<file path="config.mk">
export PLATFORM = asap7
export DESIGN_NAME = qpsk_frame_scheduler_flat
export DESIGN_NICKNAME = d
export VERILOG_FILES = /design/src/rtl/qpsk_sched_pkg.sv /design/src/rtl/qpsk_frame_scheduler_if.sv /design/src/rtl/qpsk_epoch_edge.sv /design/src/rtl/qpsk_frame_scheduler.sv /design/src/flat_wrapper.sv
export SDC_FILE = /design/constraint.sdc
export NUM_CORES = 1
export LEC_CHECK = 0
export BUFFER_PORTS_ARGS = -buffer_cell BUFx2_ASAP7_75t_R
export CORE_ASPECT_RATIO = 1.1
export CORE_MARGIN = 1.5
export CORE_UTILIZATION = 58
export CORNER = TC
export DETAILED_ROUTE_END_ITERATION = 7
export GPL_TIMING_DRIVEN = 0
export HOLD_SLACK_MARGIN = 5.0
export PLACE_DENSITY = 0.88
export SYNTH_ARGS = -nofsm -noshare
export SYNTH_HDL_FRONTEND = slang
export SYNTH_SLANG_ARGS = --single-unit
</file>
<file path="constraint.sdc">
# times in ps, capacitances in fF
create_clock -name clk -period 400 [get_ports clk]
set_input_delay 60 -clock clk [delete_from_list [all_inputs] [get_ports clk]]
set_output_delay 60 -clock clk [all_outputs]
set_load 2 [all_outputs]
</file>
<file path="src/rtl/qpsk_sched_pkg.sv">
// Shared definitions for the QPSK frame scheduler.
// Holds the scheduler state encoding, the default widths and the minimum
// divider value. There are no ports; every scheduler file imports this package.
package qpsk_sched_pkg;

  localparam int CNT_W   = 16;  // per-second CIC strobe counter width
  localparam int SYM_W   = 10;  // symbol count / index width
  localparam int GUARD_W = 8;   // guard interval width (CIC strobes)
  localparam int DIV_W   = 6;   // CIC strobes per symbol width

  // A programmed divider of 0 behaves as this value.
  localparam int DIV_MIN = 1;

  typedef enum logic [1:0] {
    ST_IDLE   = 2'd0,
    ST_GUARD  = 2'd1,
    ST_ACTIVE = 2'd2
  } sched_state_e;

endpackage

</file>
<file path="src/rtl/qpsk_frame_scheduler_if.sv">
// Bus interface between the timing front end / configuration source and the
// QPSK frame scheduler.
//   master : drives enable, cic_40_pulse, one_sec_pulse, cfg_*; observes outputs
//   slave  : the scheduler; consumes the inputs, drives sym_strobe, sym_index,
//            frame_active, frame_done, overrun, cic_pulse_counter
// Optional macro QPSK_SCHED_TIMESTAMP_EN adds frame_stamp and overrun_cnt.
interface qpsk_frame_scheduler_if #(
  parameter int CNT_W   = qpsk_sched_pkg::CNT_W,
  parameter int SYM_W   = qpsk_sched_pkg::SYM_W,
  parameter int GUARD_W = qpsk_sched_pkg::GUARD_W,
  parameter int DIV_W   = qpsk_sched_pkg::DIV_W
) ();

  logic               enable;
  logic               cic_40_pulse;
  logic               one_sec_pulse;
  logic [GUARD_W-1:0] cfg_guard;
  logic [DIV_W-1:0]   cfg_div;
  logic [SYM_W-1:0]   cfg_nsym;
  logic               sym_strobe;
  logic [SYM_W-1:0]   sym_index;
  logic               frame_active;
  logic               frame_done;
  logic               overrun;
  logic [CNT_W-1:0]   cic_pulse_counter;
`ifdef QPSK_SCHED_TIMESTAMP_EN
  logic [CNT_W-1:0]   frame_stamp;
  logic [7:0]         overrun_cnt;
`endif

  modport master (
    output enable, cic_40_pulse, one_sec_pulse, cfg_guard, cfg_div, cfg_nsym,
`ifdef QPSK_SCHED_TIMESTAMP_EN
    input  frame_stamp, overrun_cnt,
`endif
    input  sym_strobe, sym_index, frame_active, frame_done, overrun,
           cic_pulse_counter
  );

  modport slave (
    input  enable, cic_40_pulse, one_sec_pulse, cfg_guard, cfg_div, cfg_nsym,
`ifdef QPSK_SCHED_TIMESTAMP_EN
    output frame_stamp, overrun_cnt,
`endif
    output sym_strobe, sym_index, frame_active, frame_done, overrun,
           cic_pulse_counter
  );

endinterface

</file>
<file path="src/rtl/qpsk_epoch_edge.sv">
// Epoch edge detector and per-second CIC strobe counter.
// Ports:
//   clk, rst     : clock, synchronous active-high reset
//   i_enable     : edges are ignored and the counter is held at 0 while low
//   i_one_sec    : epoch marker (multi-cycle high); only its rising edge matters
//   i_cic        : one-cycle CIC decimator strobe
//   o_edge       : qualified epoch edge (combinational, same cycle as the rise)
//   o_cic_cnt    : CIC strobes since the last edge, saturating at all-ones
module qpsk_epoch_edge #(
  parameter int CNT_W = qpsk_sched_pkg::CNT_W
) (
  input  logic             clk,
  input  logic             rst,
  input  logic             i_enable,
  input  logic             i_one_sec,
  input  logic             i_cic,
  output logic             o_edge,
  output logic [CNT_W-1:0] o_cic_cnt
);

  logic             r_one_sec_d;
  logic [CNT_W-1:0] r_cic_cnt;

  assign o_edge    = i_enable & i_one_sec & ~r_one_sec_d;
  assign o_cic_cnt = r_cic_cnt;

  // Delayed copy of the epoch marker; keeps tracking while disabled so a
  // marker already high when enable returns is not seen as a new epoch.
  always_ff @(posedge clk) begin
    if (rst) begin
      r_one_sec_d <= 1'b0;
    end else begin
      r_one_sec_d <= i_one_sec;
    end
  end

  // Strobe counter: restart on the edge (counting a coincident strobe), else
  // count up and stick at all-ones.
  always_ff @(posedge clk) begin
    if (rst) begin
      r_cic_cnt <= {CNT_W{1'b0}};
    end else if (!i_enable) begin
      r_cic_cnt <= {CNT_W{1'b0}};
    end else if (o_edge) begin
      r_cic_cnt <= CNT_W'(i_cic);
    end else if (i_cic && !(&r_cic_cnt)) begin
      r_cic_cnt <= r_cic_cnt + CNT_W'(1);
    end else begin
      r_cic_cnt <= r_cic_cnt;
    end
  end

endmodule

</file>
<file path="src/rtl/qpsk_frame_scheduler.sv">
// QPSK frame scheduler: one symbol frame per one-second epoch. After each
// epoch edge it waits cfg_guard CIC strobes, then issues cfg_nsym symbol
// strobes, one every cfg_div CIC strobes (0 behaves as 1).
// Ports:
//   clk, rst : clock, synchronous active-high reset
//   bus      : qpsk_frame_scheduler_if.slave (inputs enable, cic_40_pulse,
//              one_sec_pulse, cfg_guard/div/nsym; outputs sym_strobe,
//              sym_index, frame_active, frame_done, overrun,
//              cic_pulse_counter)
// Optional macro QPSK_SCHED_TIMESTAMP_EN adds frame_stamp (counter value of
// each symbol's qualifying strobe) and overrun_cnt (saturating, rst only).
module qpsk_frame_scheduler #(
  parameter int CNT_W   = qpsk_sched_pkg::CNT_W,
  parameter int SYM_W   = qpsk_sched_pkg::SYM_W,
  parameter int GUARD_W = qpsk_sched_pkg::GUARD_W,
  parameter int DIV_W   = qpsk_sched_pkg::DIV_W
) (
  input  logic clk,
  input  logic rst,
  qpsk_frame_scheduler_if.slave bus
);

  import qpsk_sched_pkg::*;

  localparam logic [1:0] S_IDLE   = ST_IDLE;
  localparam logic [1:0] S_GUARD  = ST_GUARD;
  localparam logic [1:0] S_ACTIVE = ST_ACTIVE;

  logic [1:0]         r_state;
  logic [GUARD_W-1:0] r_guard;
  logic [DIV_W-1:0]   r_div;
  logic [SYM_W-1:0]   r_nsym;
  logic [GUARD_W-1:0] r_gcnt;
  logic [DIV_W-1:0]   r_dcnt;
  logic [SYM_W-1:0]   r_scnt;
  logic               r_sym_strobe;
  logic [SYM_W-1:0]   r_sym_index;
  logic               r_frame_active;
  logic               r_frame_done;
  logic               r_overrun;

  logic               w_edge;
  logic [CNT_W-1:0]   w_cic_cnt;
  logic [DIV_W-1:0]   w_div_eff;
  logic               w_guard_done;
  logic               w_tick;
  logic               w_slot;
  logic               w_last;

  qpsk_epoch_edge #(.CNT_W(CNT_W)) u_epoch_edge (
    .clk       (clk),
    .rst       (rst),
    .i_enable  (bus.enable),
    .i_one_sec (bus.one_sec_pulse),
    .i_cic     (bus.cic_40_pulse),
    .o_edge    (w_edge),
    .o_cic_cnt (w_cic_cnt)
  );

  assign w_div_eff = (bus.cfg_div < DIV_W'(DIV_MIN)) ? DIV_W'(DIV_MIN) : bus.cfg_div;

  // The guard completes in the cycle gcnt reaches the latched guard; a CIC
  // strobe landing in that same cycle already counts toward the first symbol
  // so no strobe after the edge is ever lost.
  assign w_guard_done = (r_state == S_GUARD) && (r_gcnt == r_guard);
  assign w_tick       = bus.cic_40_pulse && ((r_state == S_ACTIVE) || w_guard_done);
  assign w_slot       = w_tick && (r_dcnt == (r_div - DIV_W'(1)));
  assign w_last       = w_slot && (r_scnt == (r_nsym - SYM_W'(1)));

  // Frame sequencer: epoch edges start (or abort and restart) a frame, the
  // guard counter then the divider/symbol counters pace the symbol strobes.
  always_ff @(posedge clk) begin
    if (rst || !bus.enable) begin
      r_state        <= S_IDLE;
      r_guard        <= {GUARD_W{1'b0}};
      r_div          <= {DIV_W{1'b0}};
      r_nsym         <= {SYM_W{1'b0}};
      r_gcnt         <= {GUARD_W{1'b0}};
      r_dcnt         <= {DIV_W{1'b0}};
      r_scnt         <= {SYM_W{1'b0}};
      r_sym_strobe   <= 1'b0;
      r_sym_index    <= {SYM_W{1'b0}};
      r_frame_active <= 1'b0;
      r_frame_done   <= 1'b0;
      r_overrun      <= 1'b0;
    end else begin
      r_sym_strobe <= 1'b0;
      r_frame_done <= 1'b0;
      r_overrun    <= 1'b0;
      if (w_edge) begin
        r_overrun <= (r_state != S_IDLE);
        r_guard   <= bus.cfg_guard;
        r_div     <= w_div_eff;
        r_nsym    <= bus.cfg_nsym;
        r_gcnt    <= {GUARD_W{1'b0}};
        r_dcnt    <= {DIV_W{1'b0}};
        r_scnt    <= {SYM_W{1'b0}};
        if (bus.cfg_nsym == {SYM_W{1'b0}}) begin
          // Empty frame completes immediately without leaving IDLE.
          r_state        <= S_IDLE;
          r_frame_active <= 1'b0;
          r_frame_done   <= 1'b1;
        end else begin
          r_state        <= S_GUARD;
          r_frame_active <= 1'b1;
        end
      end else begin
        case (r_state)
          S_GUARD: begin
            if (w_guard_done) begin
              r_state <= S_ACTIVE;
            end else if (bus.cic_40_pulse) begin
              r_gcnt <= r_gcnt + GUARD_W'(1);
            end else begin
              r_gcnt <= r_gcnt;
            end
          end
          S_IDLE, S_ACTIVE: begin
          end
          default: begin
            r_state        <= S_IDLE;
            r_frame_active <= 1'b0;
          end
        endcase
        if (w_tick) begin
          if (w_slot) begin
            r_sym_strobe <= 1'b1;
            r_sym_index  <= r_scnt;
            r_dcnt       <= {DIV_W{1'b0}};
            r_scnt       <= r_scnt + SYM_W'(1);
            if (w_last) begin
              r_frame_done   <= 1'b1;
              r_frame_active <= 1'b0;
              r_state        <= S_IDLE;
            end else begin
              r_frame_active <= r_frame_active;
            end
          end else begin
            r_dcnt <= r_dcnt + DIV_W'(1);
          end
        end else begin
          r_dcnt <= r_dcnt;
        end
      end
    end
  end

  assign bus.sym_strobe        = r_sym_strobe;
  assign bus.sym_index         = r_sym_index;
  assign bus.frame_active      = r_frame_active;
  assign bus.frame_done        = r_frame_done;
  assign bus.overrun           = r_overrun;
  assign bus.cic_pulse_counter = w_cic_cnt;

`ifdef QPSK_SCHED_TIMESTAMP_EN
  logic [CNT_W-1:0] r_frame_stamp;
  logic [7:0]       r_overrun_cnt;

  // Symbol timestamp: counter value seen in each symbol's qualifying cycle.
  always_ff @(posedge clk) begin
    if (rst || !bus.enable) begin
      r_frame_stamp <= {CNT_W{1'b0}};
    end else if (!w_edge && w_slot) begin
      r_frame_stamp <= w_cic_cnt;
    end else begin
      r_frame_stamp <= r_frame_stamp;
    end
  end

  // Overrun tally survives enable drops; only rst clears it.
  always_ff @(posedge clk) begin
    if (rst) begin
      r_overrun_cnt <= 8'd0;
    end else if (bus.enable && w_edge && (r_state != S_IDLE) && (r_overrun_cnt != 8'hFF)) begin
      r_overrun_cnt <= r_overrun_cnt + 8'd1;
    end else begin
      r_overrun_cnt <= r_overrun_cnt;
    end
  end

  assign bus.frame_stamp = r_frame_stamp;
  assign bus.overrun_cnt = r_overrun_cnt;
`endif

endmodule

</file>
<file path="src/flat_wrapper.sv">
// flat-port wrapper written by rule: the top's interface ports become plain ports
module qpsk_frame_scheduler_flat import qpsk_sched_pkg::*;
#(
  parameter int CNT_W   = qpsk_sched_pkg::CNT_W,
  parameter int SYM_W   = qpsk_sched_pkg::SYM_W,
  parameter int GUARD_W = qpsk_sched_pkg::GUARD_W,
  parameter int DIV_W   = qpsk_sched_pkg::DIV_W
)
  (clk, rst, bus_enable, bus_cic_40_pulse, bus_one_sec_pulse, bus_cfg_guard, bus_cfg_div, bus_cfg_nsym, bus_sym_strobe, bus_sym_index, bus_frame_active, bus_frame_done, bus_overrun, bus_cic_pulse_counter);
  qpsk_frame_scheduler_if #(.CNT_W(CNT_W), .SYM_W(SYM_W), .GUARD_W(GUARD_W), .DIV_W(DIV_W)) bus_i ();
  input  logic clk;
  input  logic rst;
  input wire logic [$bits(bus_i.enable)-1:0] bus_enable;
  input wire logic [$bits(bus_i.cic_40_pulse)-1:0] bus_cic_40_pulse;
  input wire logic [$bits(bus_i.one_sec_pulse)-1:0] bus_one_sec_pulse;
  input wire logic [$bits(bus_i.cfg_guard)-1:0] bus_cfg_guard;
  input wire logic [$bits(bus_i.cfg_div)-1:0] bus_cfg_div;
  input wire logic [$bits(bus_i.cfg_nsym)-1:0] bus_cfg_nsym;
  output wire logic [$bits(bus_i.sym_strobe)-1:0] bus_sym_strobe;
  output wire logic [$bits(bus_i.sym_index)-1:0] bus_sym_index;
  output wire logic [$bits(bus_i.frame_active)-1:0] bus_frame_active;
  output wire logic [$bits(bus_i.frame_done)-1:0] bus_frame_done;
  output wire logic [$bits(bus_i.overrun)-1:0] bus_overrun;
  output wire logic [$bits(bus_i.cic_pulse_counter)-1:0] bus_cic_pulse_counter;
  assign bus_i.enable = bus_enable;
  assign bus_i.cic_40_pulse = bus_cic_40_pulse;
  assign bus_i.one_sec_pulse = bus_one_sec_pulse;
  assign bus_i.cfg_guard = bus_cfg_guard;
  assign bus_i.cfg_div = bus_cfg_div;
  assign bus_i.cfg_nsym = bus_cfg_nsym;
  assign bus_sym_strobe = bus_i.sym_strobe;
  assign bus_sym_index = bus_i.sym_index;
  assign bus_frame_active = bus_i.frame_active;
  assign bus_frame_done = bus_i.frame_done;
  assign bus_overrun = bus_i.overrun;
  assign bus_cic_pulse_counter = bus_i.cic_pulse_counter;
  qpsk_frame_scheduler #(.CNT_W(CNT_W), .SYM_W(SYM_W), .GUARD_W(GUARD_W), .DIV_W(DIV_W)) u_core (.clk(clk), .rst(rst), .bus(bus_i));
endmodule
</file>
==> flow_results.org, run 1 <==
** Clock tree
- The cell sitting at the root of the clock tree is a BUFx2.
- Clock latency reported for the late side of the worst-skew pair :: 70 ps
- Clock tree synthesis found a total of 81 sinks.
- In this run the deepest clock path goes through 2 buffers.
- # Post-CTS Setup Buffers :: 0
- Deepest level of the CTS H-tree :: 3
- After clock tree synthesis, the flow added hold-fix buffers numbering 0.
- TritonCTS built the clock tree.
- Count of instances resized after the clock tree is built :: 0
- Clock-pin slew was measured on the worst setup and hold paths at 43 ps.
- TritonCTS buffer count :: 9

** Synth
- Yosys attributes the largest share of cell area to DFFHQNx1 (40%), OA211x2 (8.3%), OR3x1 (7.1%).
- Asr flop ratio synth :: 0
- Adder-cell share of the synthesized area :: 0
- Number of warnings reported in the yosys synthesis log :: 1
- For this run, the leading register cell type out of synthesis is DFFHQNx1.
- The biggest area contributor in the post-synthesis netlist is DFFHQNx1.
- Of the total synthesized cell area, the portion taken by XOR and XNOR cells is 0.1113.
- Counting every net in the synthesized netlist gives 483.
- Counting flops and latches in the post-synthesis netlist gives 81.
- Post-synthesis compound-gate area fraction :: 0.1514
- Synthesis instantiated 33 different standard cells from the library.
- Synth Area per Inst :: 0.1307 sq um
- By count the netlist is led by DFFHQNx1 (81), INVx1 (70), OR3x1 (48).
- Area share of the largest cell type after synthesis :: 0.3981
- The synthesized netlist occupies a cell area of 59.33 sq um.
- By instance count, the leading cell after synthesis is DFFHQNx1.
- Gate Count Post-Synth :: 454
- For this run, the register share of the synthesized area comes to 0.3981.
- Of the total synthesized cell area, the portion taken by AND, OR, NAND and NOR gates is 0.2627.
- After synthesis, the largest family of logic cells by area is simple AND/OR/NAND/NOR gates.

** STA
- Of the available clock period, the critical path in the final layout requires 0.9855.
- Setup repair after global routing missed its margin :: false
- On the final layout, the worst clock skew is 7.985 ps.
- Final total negative setup slack :: 0 ps
- Final slew viol count :: 0
- Derived from the worst setup path, the maximum achievable clock frequency is 2537 MHz.
- For the finished layout, the period the worst path requires is 394.2 ps.
- Hold is met by 11.20 ps.
- Worst slew margin relative to its limit :: 0.7905
- The final hold violation count is 0.
- At the pin with the least slew margin, the transition time is 67.04 ps.
- Setup violation total in the final timing report :: 0

** Placed design
- The number of placed instances, taps included, is 588.
- Number of I/O port buffers :: 58
- HPWL Detailed :: 893 um
- Placer Congestion :: 0.5391

** Power and ir drop
- The worst-case IR drop observed on VDD is 2.192 mV.
- Total power density per cell area :: 6630 nW/um^2
- Cell internal pwr :: 0.0003359 W
- Portion of total power attributed to combinational logic :: 0.112
- Sequential share of power :: 0.549
- P_sw :: 0.0001118 W
- Of the total power, the share spent switching nets is 0.2497.
- Clock share of power :: 0.338
- Leakage power total :: 63.17 nW

** Cells and area
- Final nets :: 553
- Final standard cell utilization of the core :: 0.6850
- The count of cells in the finished layout, fillers not included, comes to 605.
- Antenna diodes :: 0
- Area Overhead vs Synth :: 13.86%
- Fraction of final layout cells with drive strength greater than 1 :: 0.3970
- Layout fillers :: 486

** Route
- # DRC :: 0
- The routed layout has 4202 vias.
- The first detailed-routing pass ran for 3 iterations.
- Final Routed Wirelength :: 1131 um
- Once detail routing completed, the nets flagged for antenna violations numbered 0.
- M3 routed WL :: 552 um
- After detailed routing, the M4 layer carries 132 um of wire.
- Dividing the detail-routed via count by the number of cells gives 6.945.
- Iteration-0 DRC Markers :: 109
- After detailed routing, the average wire length per cell comes to 1.869 um.
- The detailed router put a total of 409 um of wire on M2.

** Critical path
- Maximum fanout along the worst path :: 9
- Slowest cell on crit path :: DFFHQNx1
- Worst stage delay on the critical path :: 76 ps
- The number of buffers and inverters on the critical path is 1.
- Worst endpoint required time :: 457 ps
- Walking the worst path, the cells encountered are XOR2x1, OR4x1, OA31x2, OR4x1, BUFx6f, OR5x1, XOR2x2, AND2x4.
- The worst setup path is captured at a flop.
- Gate family responsible for the most delay along the worst path :: simple AND/OR/NAND/NOR gates
- Cell repeated most along the worst path :: OR4x1
- Worst Setup Path Type :: flop to flop
- Signal arrival time at the worst endpoint :: 451 ps
- The worst setup path is launched from a flop.

** Run
- The tool flagged a number of max-cap violations equal to 0.

** Die
- For this design the top-level I/O count stands at 59.
- Overall die area :: 172.0 sq um
- The region available for standard cell placement spans 98.62 sq um.
- Initial Utilization :: 0.6016
- The floorplan has 38 rows.
- Die height :: 13.61 um
- From left edge to right edge, the die measures 12.64 um.

** GRT
- Entering global routing, the biggest net connects 14 pins.
- The first global-routing pass estimated 1816 um of wire.
- In the global route stage, overall resource usage came out at 0.08177.
- Global routing finished with a remaining overflow of 0.
- The via count of the first global-routing pass was 3858.

** Worst hold path
- Type of the tightest min-delay check :: input pin to flop

** Status
- The flow ran to the end, and the final reports show no timing, DRC or antenna violations.
==> cell type report <==
class | instances | area, sq um | share of cell area
clock inverters | 3 | 0.2187 | 0.003238
plain buffers | 19 | 1.473 | 0.02180
repair buffers | 59 | 4.301 | 0.06367
multi-input cells | 284 | 31.17 | 0.4615
clock buffers | 13 | 1.487 | 0.02202
inverters | 70 | 3.062 | 0.04533
well taps | 76 | 2.216 | 0.03281
flip-flops and latches | 81 | 23.62 | 0.3497
==> routing by layer <==
| layer | share of wire | track usage |
|---|---|---|
| M7 | 0 | 0 |
| M6 | 0 | 0 |
| M5 | 0.032 | 0.03137 |
| M4 | 0.12 | 0.02668 |
| M3 | 0.49 | 0.1660 |
| M2 | 0.36 | 0.1745 |
==> layout by cell type (no fill, tap or decap), drive strengths merged, types with 3 or more instances in the layout <==
master and instances:
NAND2 22, AOI21 3, AO21 6, INV 73, OR3 48, DFFHQN 81
OR2 8, XNOR2 23, AND2 18, AND3 30, OR5 7, OAI21 16
NOR2 10, XOR2 18, AND5 4, OR4 14, OA211 42, BUF 91
OA21 4
==> per-stage QoR <==
stage                     power [W]  setup WS (ps)  instance area, sq um
after CTS                 0.0004476          10.32                 67.48
after global placement    0.0003059          20.65                 65.77
after floorplan           0.0002957          36.92                 59.33
after detailed placement  0.0003068          20.12                 65.77
after global routing      0.0004580        0.01549                 67.55
final                     0.0004478          5.800                 67.55
==> registers in the layout (all words and copies together) (netlist names) <==
| name | count |
|---|---|
| u_core.bus.frame_active | 1 |
| u_core.r_gcnt | 8 |
| u_core.bus.overrun | 1 |
| u_core.bus.frame_done | 1 |
| u_core.r_state | 2 |
| u_core.r_div | 6 |
| u_core.r_guard | 8 |
| u_core.bus.sym_strobe | 1 |
| u_core.u_epoch_edge.o_cic_cnt | 16 |
| u_core.u_epoch_edge.r_one_sec_d | 1 |
| u_core.r_dcnt | 6 |
| u_core.r_scnt | 10 |
| u_core.bus.sym_index | 10 |
| u_core.r_nsym | 10 |
==> worst register-to-register path, stage by stage (launching register included) <==
cell and delay (ps):
DFFHQNx1 76, XOR2x1 34, OR4x1 46, OA31x2 38, OR4x1 45, BUFx6f 25, OR5x1 59, XOR2x2 40
AND2x4 18
==> cell families (layout without fill, tap and decap cells) <==
logic type,after synthesis,count (layout)
simple gates,167,167
buf+inv,89,164
flops,81,81
compound gates,76,76
xor+xnor,41,41
==> worst paths after layout <==
kind                                         start                                to  slack [ps]  cells after the start
setup / recovery                  u_core.r_gcnt[0]                  u_core.r_scnt[5]           6                      8
hold / removal                                 rst   u_core.u_epoch_edge.r_one_sec_d          11                      3
setup reg to reg                  u_core.r_gcnt[0]                  u_core.r_scnt[5]           6                      8
hold reg to reg   u_core.u_epoch_edge.o_cic_cnt[5]  u_core.u_epoch_edge.o_cic_cnt[5]          68                      2
==> power by group through the flow <==
| stage | Sequential [W] | Combinational (W) | Clock, W |
|---|---|---|---|
| 3_5_place_dp | 0.000257 | 0.0000498 | 0 |
| 5_1_grt | 0.000246 | 0.0000524 | 0.000159 |
| 2_1_floorplan | 0.000256 | 0.0000392 | 0 |
| 3_3_place_gp | 0.000257 | 0.0000490 | 0 |
| 6_report | 0.000246 | 0.0000503 | 0.000152 |
| 4_1_cts | 0.000246 | 0.0000499 | 0.000152 |
Note: power is estimated with default switching activity, not from simulation.
==> run 2, diff against run 1 <==
ABC_AREA = 1   (was default)
CORE_UTILIZATION = 59   (was 58)
PLACE_DENSITY = 0.89   (was 0.88)
==> run 2 against run 1 <==
Effect of this change:
- sequential share of layout area down 4.0 points
- clock power about the same
- largest cell class unchanged
- die area up 9.8%
- critical path type unchanged
- final cell count up 16%
- non-clock buffer count up 1
- area after synthesis up 15%
- setup slack better by 23 ps
- clock skew down 3.6 ps
- hold slack worse by 1.6 ps
==> flow_results.org, run 2 <==
** Die
- Number of top-level pins :: 59 (unchanged)
- Num rows :: 41 (+7.9%)
- The die area came to 188.8 sq um (+9.8%).
- Width of the die :: 13.24 um (+4.7%)
- Die height :: 14.26 um (+4.8%)
- Standard cell core area :: 113.0 sq um (+15%)
- The initial standard-cell utilization of the core is 0.6023 (+0.0007071).

** Cells and area
- Fraction of final layout cells with drive strength greater than 1 :: 0.3241 (-0.07283)
- Max FFs per register :: 16 (unchanged)
- The final antenna diode count is 0 (unchanged).
- Final nets :: 641 (+16%)
- Area Overhead vs Synth :: 12.21%
- Commonest cells after routing, fill and taps aside :: DFFHQNx1 (81), NOR2x1 (78), INVx1 (75), BUFx2 (75), AOI21x1 (42)
- The library cell used most frequently in the layout, excluding fill and tap cells, is DFFHQNx1.

** Route
- The post-detailed-route via-to-cell ratio came to 6.426 (-7.5%).
- The final routed wirelength across all metal layers came to 1196 um (+5.7%).
- The number of violations reported at the end of detailed-routing iteration 0 is 57 (-48%).
- The detailed-routing iteration count for the pre-antenna-repair pass came to 4 (+1).
- Via count :: 4492 (+6.9%)
- The per-cell routed wire length came to 1.711 um (-8.5%).
- The residual antenna-violating net count after detailed routing was 0 (unchanged).
- # DRC :: 0 (unchanged)

** Synth
- Synth top cells by count :: DFFHQNx1 (81), NOR2x1 (78), INVx1 (75)
- The mean instance size in the synthesized netlist is 0.1253 sq um (-4.1%).
- The total of warnings raised by yosys is 1 (unchanged).
- By area the synthesized netlist is led by DFFHQNx1 (35%), NOR2x1 (10%), AOI21x1 (7.2%).
- The post-synthesis sequential element count is 81 (unchanged).
- The largest total area in the synthesized netlist belongs to DFFHQNx1.
- Asr flop ratio synth :: 0 (unchanged)
- The post-synthesis cell area is 68.05 sq um (+15%).
- The share of synthesized area occupied by flip-flops and latches came to 0.3471 (-0.05101).
- Xor and xnor area share after synthesis :: 0.06835 (-0.04298)
- The compound-cell area share of the yosys netlist was 0.2299 (+0.07852).
- Post-synthesis simple-gate area fraction :: 0.2736 (+0.01091)
- Yosys instantiated no cell more often than DFFHQNx1.
- Area share of the largest cell type after synthesis :: 0.3471 (-0.05101)
- Adder-cell share of the synthesized area :: 0 (unchanged)
- The unique cell type count in the Yosys netlist came to 32 (-3.0%).
- Number of nets produced by synthesis :: 572 (+18%)
- By area, the combinational part of the netlist is dominated by simple AND/OR/NAND/NOR gates.
- Dominant register cell in the synthesized netlist :: DFFHQNx1
- The synthesized instance count was 543 (+20%).

** Critical path
- STA classifies the critical path startpoint as a flop.
- The worst setup path is of the flop to flop kind.
- Element type at the critical path end :: flop
- Worst reg2reg path startpoint :: u_core.u_epoch_edge.o_cic_cnt[0]
- Worst endpoint required time :: 455 ps (-2 ps)
- Signal arrival time at the worst endpoint :: 426 ps (-25 ps)
- Reg-to-reg setup timing slack :: 29 ps (+23 ps)
- Capture instance of the worst register-to-register path :: u_core.u_epoch_edge.o_cic_cnt[6]
- Depth of the worst register-to-register path :: 12 (+4)
- Maximum fanout along the worst path :: 10 (+1)

** Power and ir drop
- Cell internal pwr :: 0.0003375 W (+0.46%)
- The relative contribution of sequential cells to total power came to 0.538 (-0.011).
- The power per unit of standard cell area is 5953 nW/um^2 (-10%).
- The highest ir drop seen on vdd was 3.358 mV (+53%).
- Leakage power total :: 67.78 nW (+7.3%)
- The logic gate share of total power is 0.133 (+0.021).
- Clock share of power :: 0.329 (-0.009)
- The switching component of the power came to 0.0001170 W (+4.7%).
- The switching part of the total is 0.2574 (+0.007750).

** STA
- Minimum period implied by the final worst setup slack :: 371.3 ps (-22.95 ps)
- The achievable clock frequency was 2694 MHz (+6.2%).
- Slew at the pin closest to its max-slew limit :: 99.27 ps (+32.23 ps)
- The relative slew slack was 0.6898 (-0.1007).
- Final slew viol count :: 0 (unchanged)
- Tightest hold margin :: 9.622 ps (-1.577 ps)
- Setup violation total in the final timing report :: 0 (unchanged)
- The clock skew after layout was 4.391 ps (-3.594 ps).
- Final hold violations :: 0 (unchanged)
- Setup repair after global routing left no endpoint under its margin.
- Final Cycle Share :: 0.9281 (-0.05737)
- Final total negative setup slack :: 0 ps (unchanged)

** Clock tree
- Deepest level of the CTS H-tree :: 3 (unchanged)
- The worst-skew pair later-pin latency was 64 ps (-6 ps).
- The clock transition at the register clock pins on the worst setup and hold paths after CTS is 24 ps (-19 ps).
- Count of instances resized after the clock tree is built :: 0 (unchanged)
- Clock tree synthesis selected as its root buffer the cell BUFx4.
- The number of buffers between clock root and the deepest sink is 2 (unchanged).
- Number of sinks on the clock net :: 81 (unchanged)
- # hold bufs at CTS :: 0 (unchanged)
- TritonCTS built the clock tree.
- TritonCTS buffer count :: 9 (unchanged)
- # Post-CTS Setup Buffers :: 0 (unchanged)

** GRT
- The all-layer global routing usage is 0.07757 (-0.004202).
- Via count of the first global-routing pass :: 4350 (+13%)
- First-pass GRT wire length :: 1961 um (+8.0%)
- The pin count of the biggest net entering global routing came to 13 (-1).
- Global route total overflow :: 0 (unchanged)

** Worst hold path
- Type of the tightest min-delay check :: input pin to flop
- Endpoint of the worst hold-timing path :: u_core.u_epoch_edge.r_one_sec_d
- Min-delay src :: rst
- The number of cells on the worst hold path is 2 (-1).

** Status
- The run finished with clean final reports.

** Placed design
- Placer Congestion :: 0.5334 (-1.1%)
- The number of buffers inserted by port buffering is 58 (unchanged).
- HPWL Detailed :: 963.2 um (+7.9%)

** Run
- The max capacitance violation total is 0 (unchanged).
## run 2: cell count changes after synthesis, sizes merged, moves of 22 or more
cell   before  now
AOI21       3   42
NAND2      22   44
NOR2       10   83
OA21        4   34
OA211      42    3
OR3        48    5
## run 2: critical path, stage by stage, from the launching register on
cell,delay [ps]
DFFHQNx1,73
NOR2x2,25
NAND2x2,20
NOR2x2,19
NAND2x2,17
NOR2x2,19
AND3x4,33
NAND2x2,11
OAI21x1,48
INVx5,26
BUFx12f,27
AO21x2,28
NOR2x2,9
## run 2: worst max path at each step
stage / from / end / cells after the start / slack [ps]
after floorplan: u_core.u_epoch_edge.o_cic_cnt[0] / u_core.u_epoch_edge.o_cic_cnt[6] / 12 / 54
after global placement: u_core.u_epoch_edge.o_cic_cnt[0] / u_core.u_epoch_edge.o_cic_cnt[6] / 12 / 31
after detailed placement: u_core.u_epoch_edge.o_cic_cnt[0] / u_core.u_epoch_edge.o_cic_cnt[6] / 12 / 28
after CTS: u_core.u_epoch_edge.o_cic_cnt[0] / u_core.u_epoch_edge.o_cic_cnt[6] / 12 / 30
after global routing: u_core.u_epoch_edge.o_cic_cnt[0] / u_core.u_epoch_edge.o_cic_cnt[6] / 12 / 16
final: u_core.u_epoch_edge.o_cic_cnt[0] / u_core.u_epoch_edge.o_cic_cnt[6] / 12 / 29
## run 2: power by group through the flow
stage | Sequential (W) | Clock (W) | Combinational, W
CTS | 0.000245 | 0.000151 | 0.0000602
global route | 0.000245 | 0.000158 | 0.0000629
finish | 0.000245 | 0.000150 | 0.0000603
detailed placement | 0.000255 | 0 | 0.0000600
floorplan | 0.000255 | 0 | 0.0000486
global placement | 0.000255 | 0 | 0.0000591
## run 2: cells by family after synthesis
family / count (synthesis)
AO/OA/AOI/OAI: 138
XOR/XNOR: 29
buffers and inverters: 102
flip-flops: 81
AND/OR/NAND/NOR: 193
## run 2: layout make-up
type	count	area, sq um
Inverter	81	3.689
Timing Repair Buffer	58	4.228
Multi-Input combinational cell	360	38.91
Buffer	21	1.823
Tap cell	82	2.391
Fill cell	553	36.63
Sequential cell	81	23.62
Clock inverter	1	0.07290
Clock buffer	15	1.618
## run 2: metrics by stage
stage	setup slack, ps	total power (W)	instances	utilization	instance area (sq um)
after floorplan	53.78	0.0003032	543	-	68.04
after global placement	30.71	0.0003141	683	0.6609	74.66
after detailed placement	27.60	0.0003150	683	0.6609	74.66
after CTS	30.38	0.0004560	699	0.6758	76.36
after global routing	16.35	0.0004656	699	0.6758	76.36
final	28.75	0.0004546	699	0.6758	76.36
## run 2: layer usage
| layer | GRT usage | vias up | wire (um) |
|---|---|---|---|
| M3 | 0.1718 | 181 | 640 |
| M4 | 0.02048 | 58 | 76 |
| M1 | - | 1867 | - |
| M6 | 0 | 0 | 0 |
| M2 | 0.1535 | 2386 | 428 |
| M5 | 0.02857 | 0 | 51 |
| M7 | 0 | - | 0 |
==> run 3, diff against run 2 <==
CORE_UTILIZATION = 54   (was 59)
PLACE_DENSITY = 0.86   (was 0.89)
clock period = 340 ps   (was 400 ps; I/O delays follow)
==> run 3 against run 2 <==
Effect of this change:
- hold slack worse by 2.6 ps
- setup slack got worse by 17 ps
- sequential power up 17%
- final cell count increased by 2.9%
- largest power group unchanged
- die area up 7.2%
- sequential cell count unchanged
- critical path depth shrank 3
- sequential share of layout area fell by 0.86 points
==> flow_results.org, run 3 (synthesized netlist as in run 2, its figures left out) <==
** Placed design
- Pre-CTS WS :: -30.73 ps (-58.33 ps)
- Placer Congestion :: 0.5404 (+1.3%)
- Post-Place Cell Area :: 74.78 sq um (+0.16%)
- Cell Count Post-Placement :: 687 (+0.59%)
- Number of I/O port buffers :: 58 (unchanged)
- HPWL Detailed :: 977.9 um (+1.5%)

** Clock tree
- TritonCTS built the clock tree.
- The number of H-tree levels was 3 (unchanged).
- Clock latency reported for the late side of the worst-skew pair :: 64 ps (about the same)
- The number of clock sinks seen by CTS was 81 (unchanged).
- In this run the clock root is driven by a BUFx4.
- TritonCTS buffer count :: 9 (unchanged)
- The number of buffers between clock root and the deepest sink was 2 (unchanged).
- Worst-path clk slew :: 25 ps (about the same)

** Route
- The final routed wirelength across all metal layers was 1240 um (+3.7%).
- DRT Pass-1 Iters :: 3 (-1)
- Via count :: 4545 (+1.2%)
- Antenna-violating nets left :: 0 (unchanged)
- Iteration-0 DRC Markers :: 51 (-11%)
- Drt wl/cell :: 1.725 um (+0.79%)
- # DRC :: 0 (unchanged)
- Ratio of routed vias to standard cells :: 6.321 (-1.6%)

** Die
- The initial standard-cell utilization of the core was 0.5509 (-0.05133).
- The width of the chip is 13.70 um (+3.5%).
- The top-level port count was 59 (unchanged).
- Num rows :: 43 (+4.9%)
- Die height :: 14.77 um (+3.6%)
- The placeable core area is 123.5 sq um (+9.3%).
- The die area was 202.4 sq um (+7.2%).

** Run
- MaxCap Viol Count :: 0 (unchanged)

** Power and ir drop
- Total power density per cell area :: 7187 nW/um^2 (+21%)
- The highest ir drop seen on vdd was 3.880 mV (+16%).
- Leakage power total :: 71.32 nW (+5.2%)

** GRT
- Maximum number of pins on one net before global-route repair :: 13 (unchanged)
- The via count of the first global-routing pass was 4576 (+5.2%).
- Global route total overflow :: 0 (unchanged)
- First-pass GRT wire length :: 2013 um (+2.7%)
- Overall global routing resource usage :: 0.07529 (-0.002275)

** Status
- Outcome :: completed

** Cells and area
- The flip-flop count of the largest register after layout was 16 (unchanged).
- Commonest cells after routing, fill and taps aside :: DFFHQNx1 (81), BUFx2 (78), NOR2x1 (76)
- Area Overhead vs Synth :: 15.41%
- The final antenna diode count came to 0 (unchanged).
- Number of non-filler instances in the completed layout :: 719 (+2.9%)
- Leaving out fill and tap cells, the most frequent cell in the layout is DFFHQNx1.
- The final net count is 658 (+2.7%).
- The share of final-layout standard cells stronger than drive strength 1 came to 0.3476 (+0.02340).
- Final cell area excluding filler cells :: 78.53 sq um (+2.8%)
- The fraction of the core area covered by cells at the end of the flow was 0.6358 (-0.04001).

** Critical path
- Critical Path, Cell by Cell :: NAND3x1, XOR2x2, XOR2x2, NOR2x1, NAND2x1, NOR2x2, BUFx4f, NAND2x1, AND3x1
- The worst setup path is captured at a flop.
- Maximum fanout along the worst path :: 10 (unchanged)
- The critical path is of the flop to flop type.
- The worst setup path is launched from a flop.
- Slowest cell on crit path :: DFFHQNx1
- The arrival time of data at the critical path endpoint came to 379 ps (-47 ps).
- The buffering stage count on the worst path with inverters included is 1 (-1).
- Worst endpoint required time :: 391 ps (-64 ps)
- Gate family responsible for the most delay along the worst path :: simple AND/OR/NAND/NOR gates
- The delay of the slowest cell on the worst path came to 66 ps (-8 ps).

** STA
- Achievable clock frequency :: 3049 MHz (+13%)
- The count of endpoints failing setup in the final report was 0 (unchanged).
- The final hold violation count is 0 (unchanged).
- Slew at the pin closest to its max-slew limit :: 81.61 ps (-17.66 ps)
- Final slew viol count :: 0 (unchanged)
- The time the final worst path needs with I/O delays and setup is 327.9 ps (-43.30 ps).
- The clock skew after layout was 4.492 ps (+0.1009 ps).
- Final Cycle Share :: 0.9646 (+0.03643)
- Worst slew margin relative to its limit :: 0.7450 (+0.05518)
- Setup slack after layout :: 12.05 ps (-16.70 ps)
- Setup repair after global routing left no endpoint under its margin.

** Worst hold path
- Type of the tightest min-delay check :: input pin to flop
[run 3: cell types whose count changed in the layout (fill, tap and decap cells not counted), moves of 2 or more]
cell	before	now
NOR2x1	78	76
BUFx3	4	16
BUFx2	75	78
NOR2x2	5	7
[run 3: cell type report]
| type | count | area [sq um] |
|---|---|---|
| Inverter | 81 | 3.689 |
| Sequential cell | 81 | 23.62 |
| Tap cell | 86 | 2.508 |
| Timing Repair Buffer | 75 | 5.642 |
| Multi-Input combinational cell | 360 | 39.22 |
| Fill cell | 600 | 44.98 |
| Clock buffer | 15 | 1.983 |
| Buffer | 21 | 1.866 |
[run 3: report_power, final]
part / switching [W] / internal [W] / leakage (nW)
Clock: 0.0000945 / 0.000108 / 2.58
Sequential: 0.00000287 / 0.000285 / 17.8
Combinational: 0.0000428 / 0.0000316 / 50.9
[run 3: worst paths after layout]
kind / start / endpoint / slack [ps] / depth (start not counted)
setup / recovery: u_core.r_div[0] / u_core.r_scnt[2] / 12 / 9
hold / removal: bus_one_sec_pulse / u_core.u_epoch_edge.r_one_sec_d / 7 / 3
setup reg to reg: u_core.r_div[0] / u_core.r_scnt[2] / 12 / 9
hold reg to reg: u_core.r_guard[3] / u_core.r_guard[3] / 55 / 1
[run 3: what timing repair did]
action | 4_1_cts | 5_1_grt
pin swaps | 1 | 1
gates resized for setup | 2 | 4
setup buffers | 6 | 6
hold endpoints to repair | 1 | 4
hold buffers | 1 | 4
endpoints found under the setup margin | 26 | 17
gates cloned | 0 | 0
[run 3: worst register-to-register path: cells and delay by family (launching register included)]
kind,cells,stage delay (ps)
DFF,1,66
buffers and inverters,1,37
and+or+nand+nor,6,145
xor gates and xnor gates,2,67
[run 3: metal layers]
metal | wire length, um | vias to the layer above | GRT usage
M7 | 0 | - | 0
M6 | 0 | 0 | 0
M5 | 59 | 0 | 0.02582
M4 | 85 | 62 | 0.02367
M3 | 674 | 195 | 0.1729
M2 | 420 | 2389 | 0.1405
M1 | - | 1899 | -
[run 3: through the flow]
stage | power, W | hold slack [ps] | TNS (ps)
6_report | 0.0005643 | 6.985 | 0
5_1_grt | 0.0005768 | 5.029 | 0
4_1_cts | 0.0005643 | 5.255 | 0
3_5_place_dp | 0.0003709 | 54.96 | -388.5
3_3_place_gp | 0.0003695 | 54.83 | -293.2
2_1_floorplan | 0.0003567 | 48.12 | -4.274
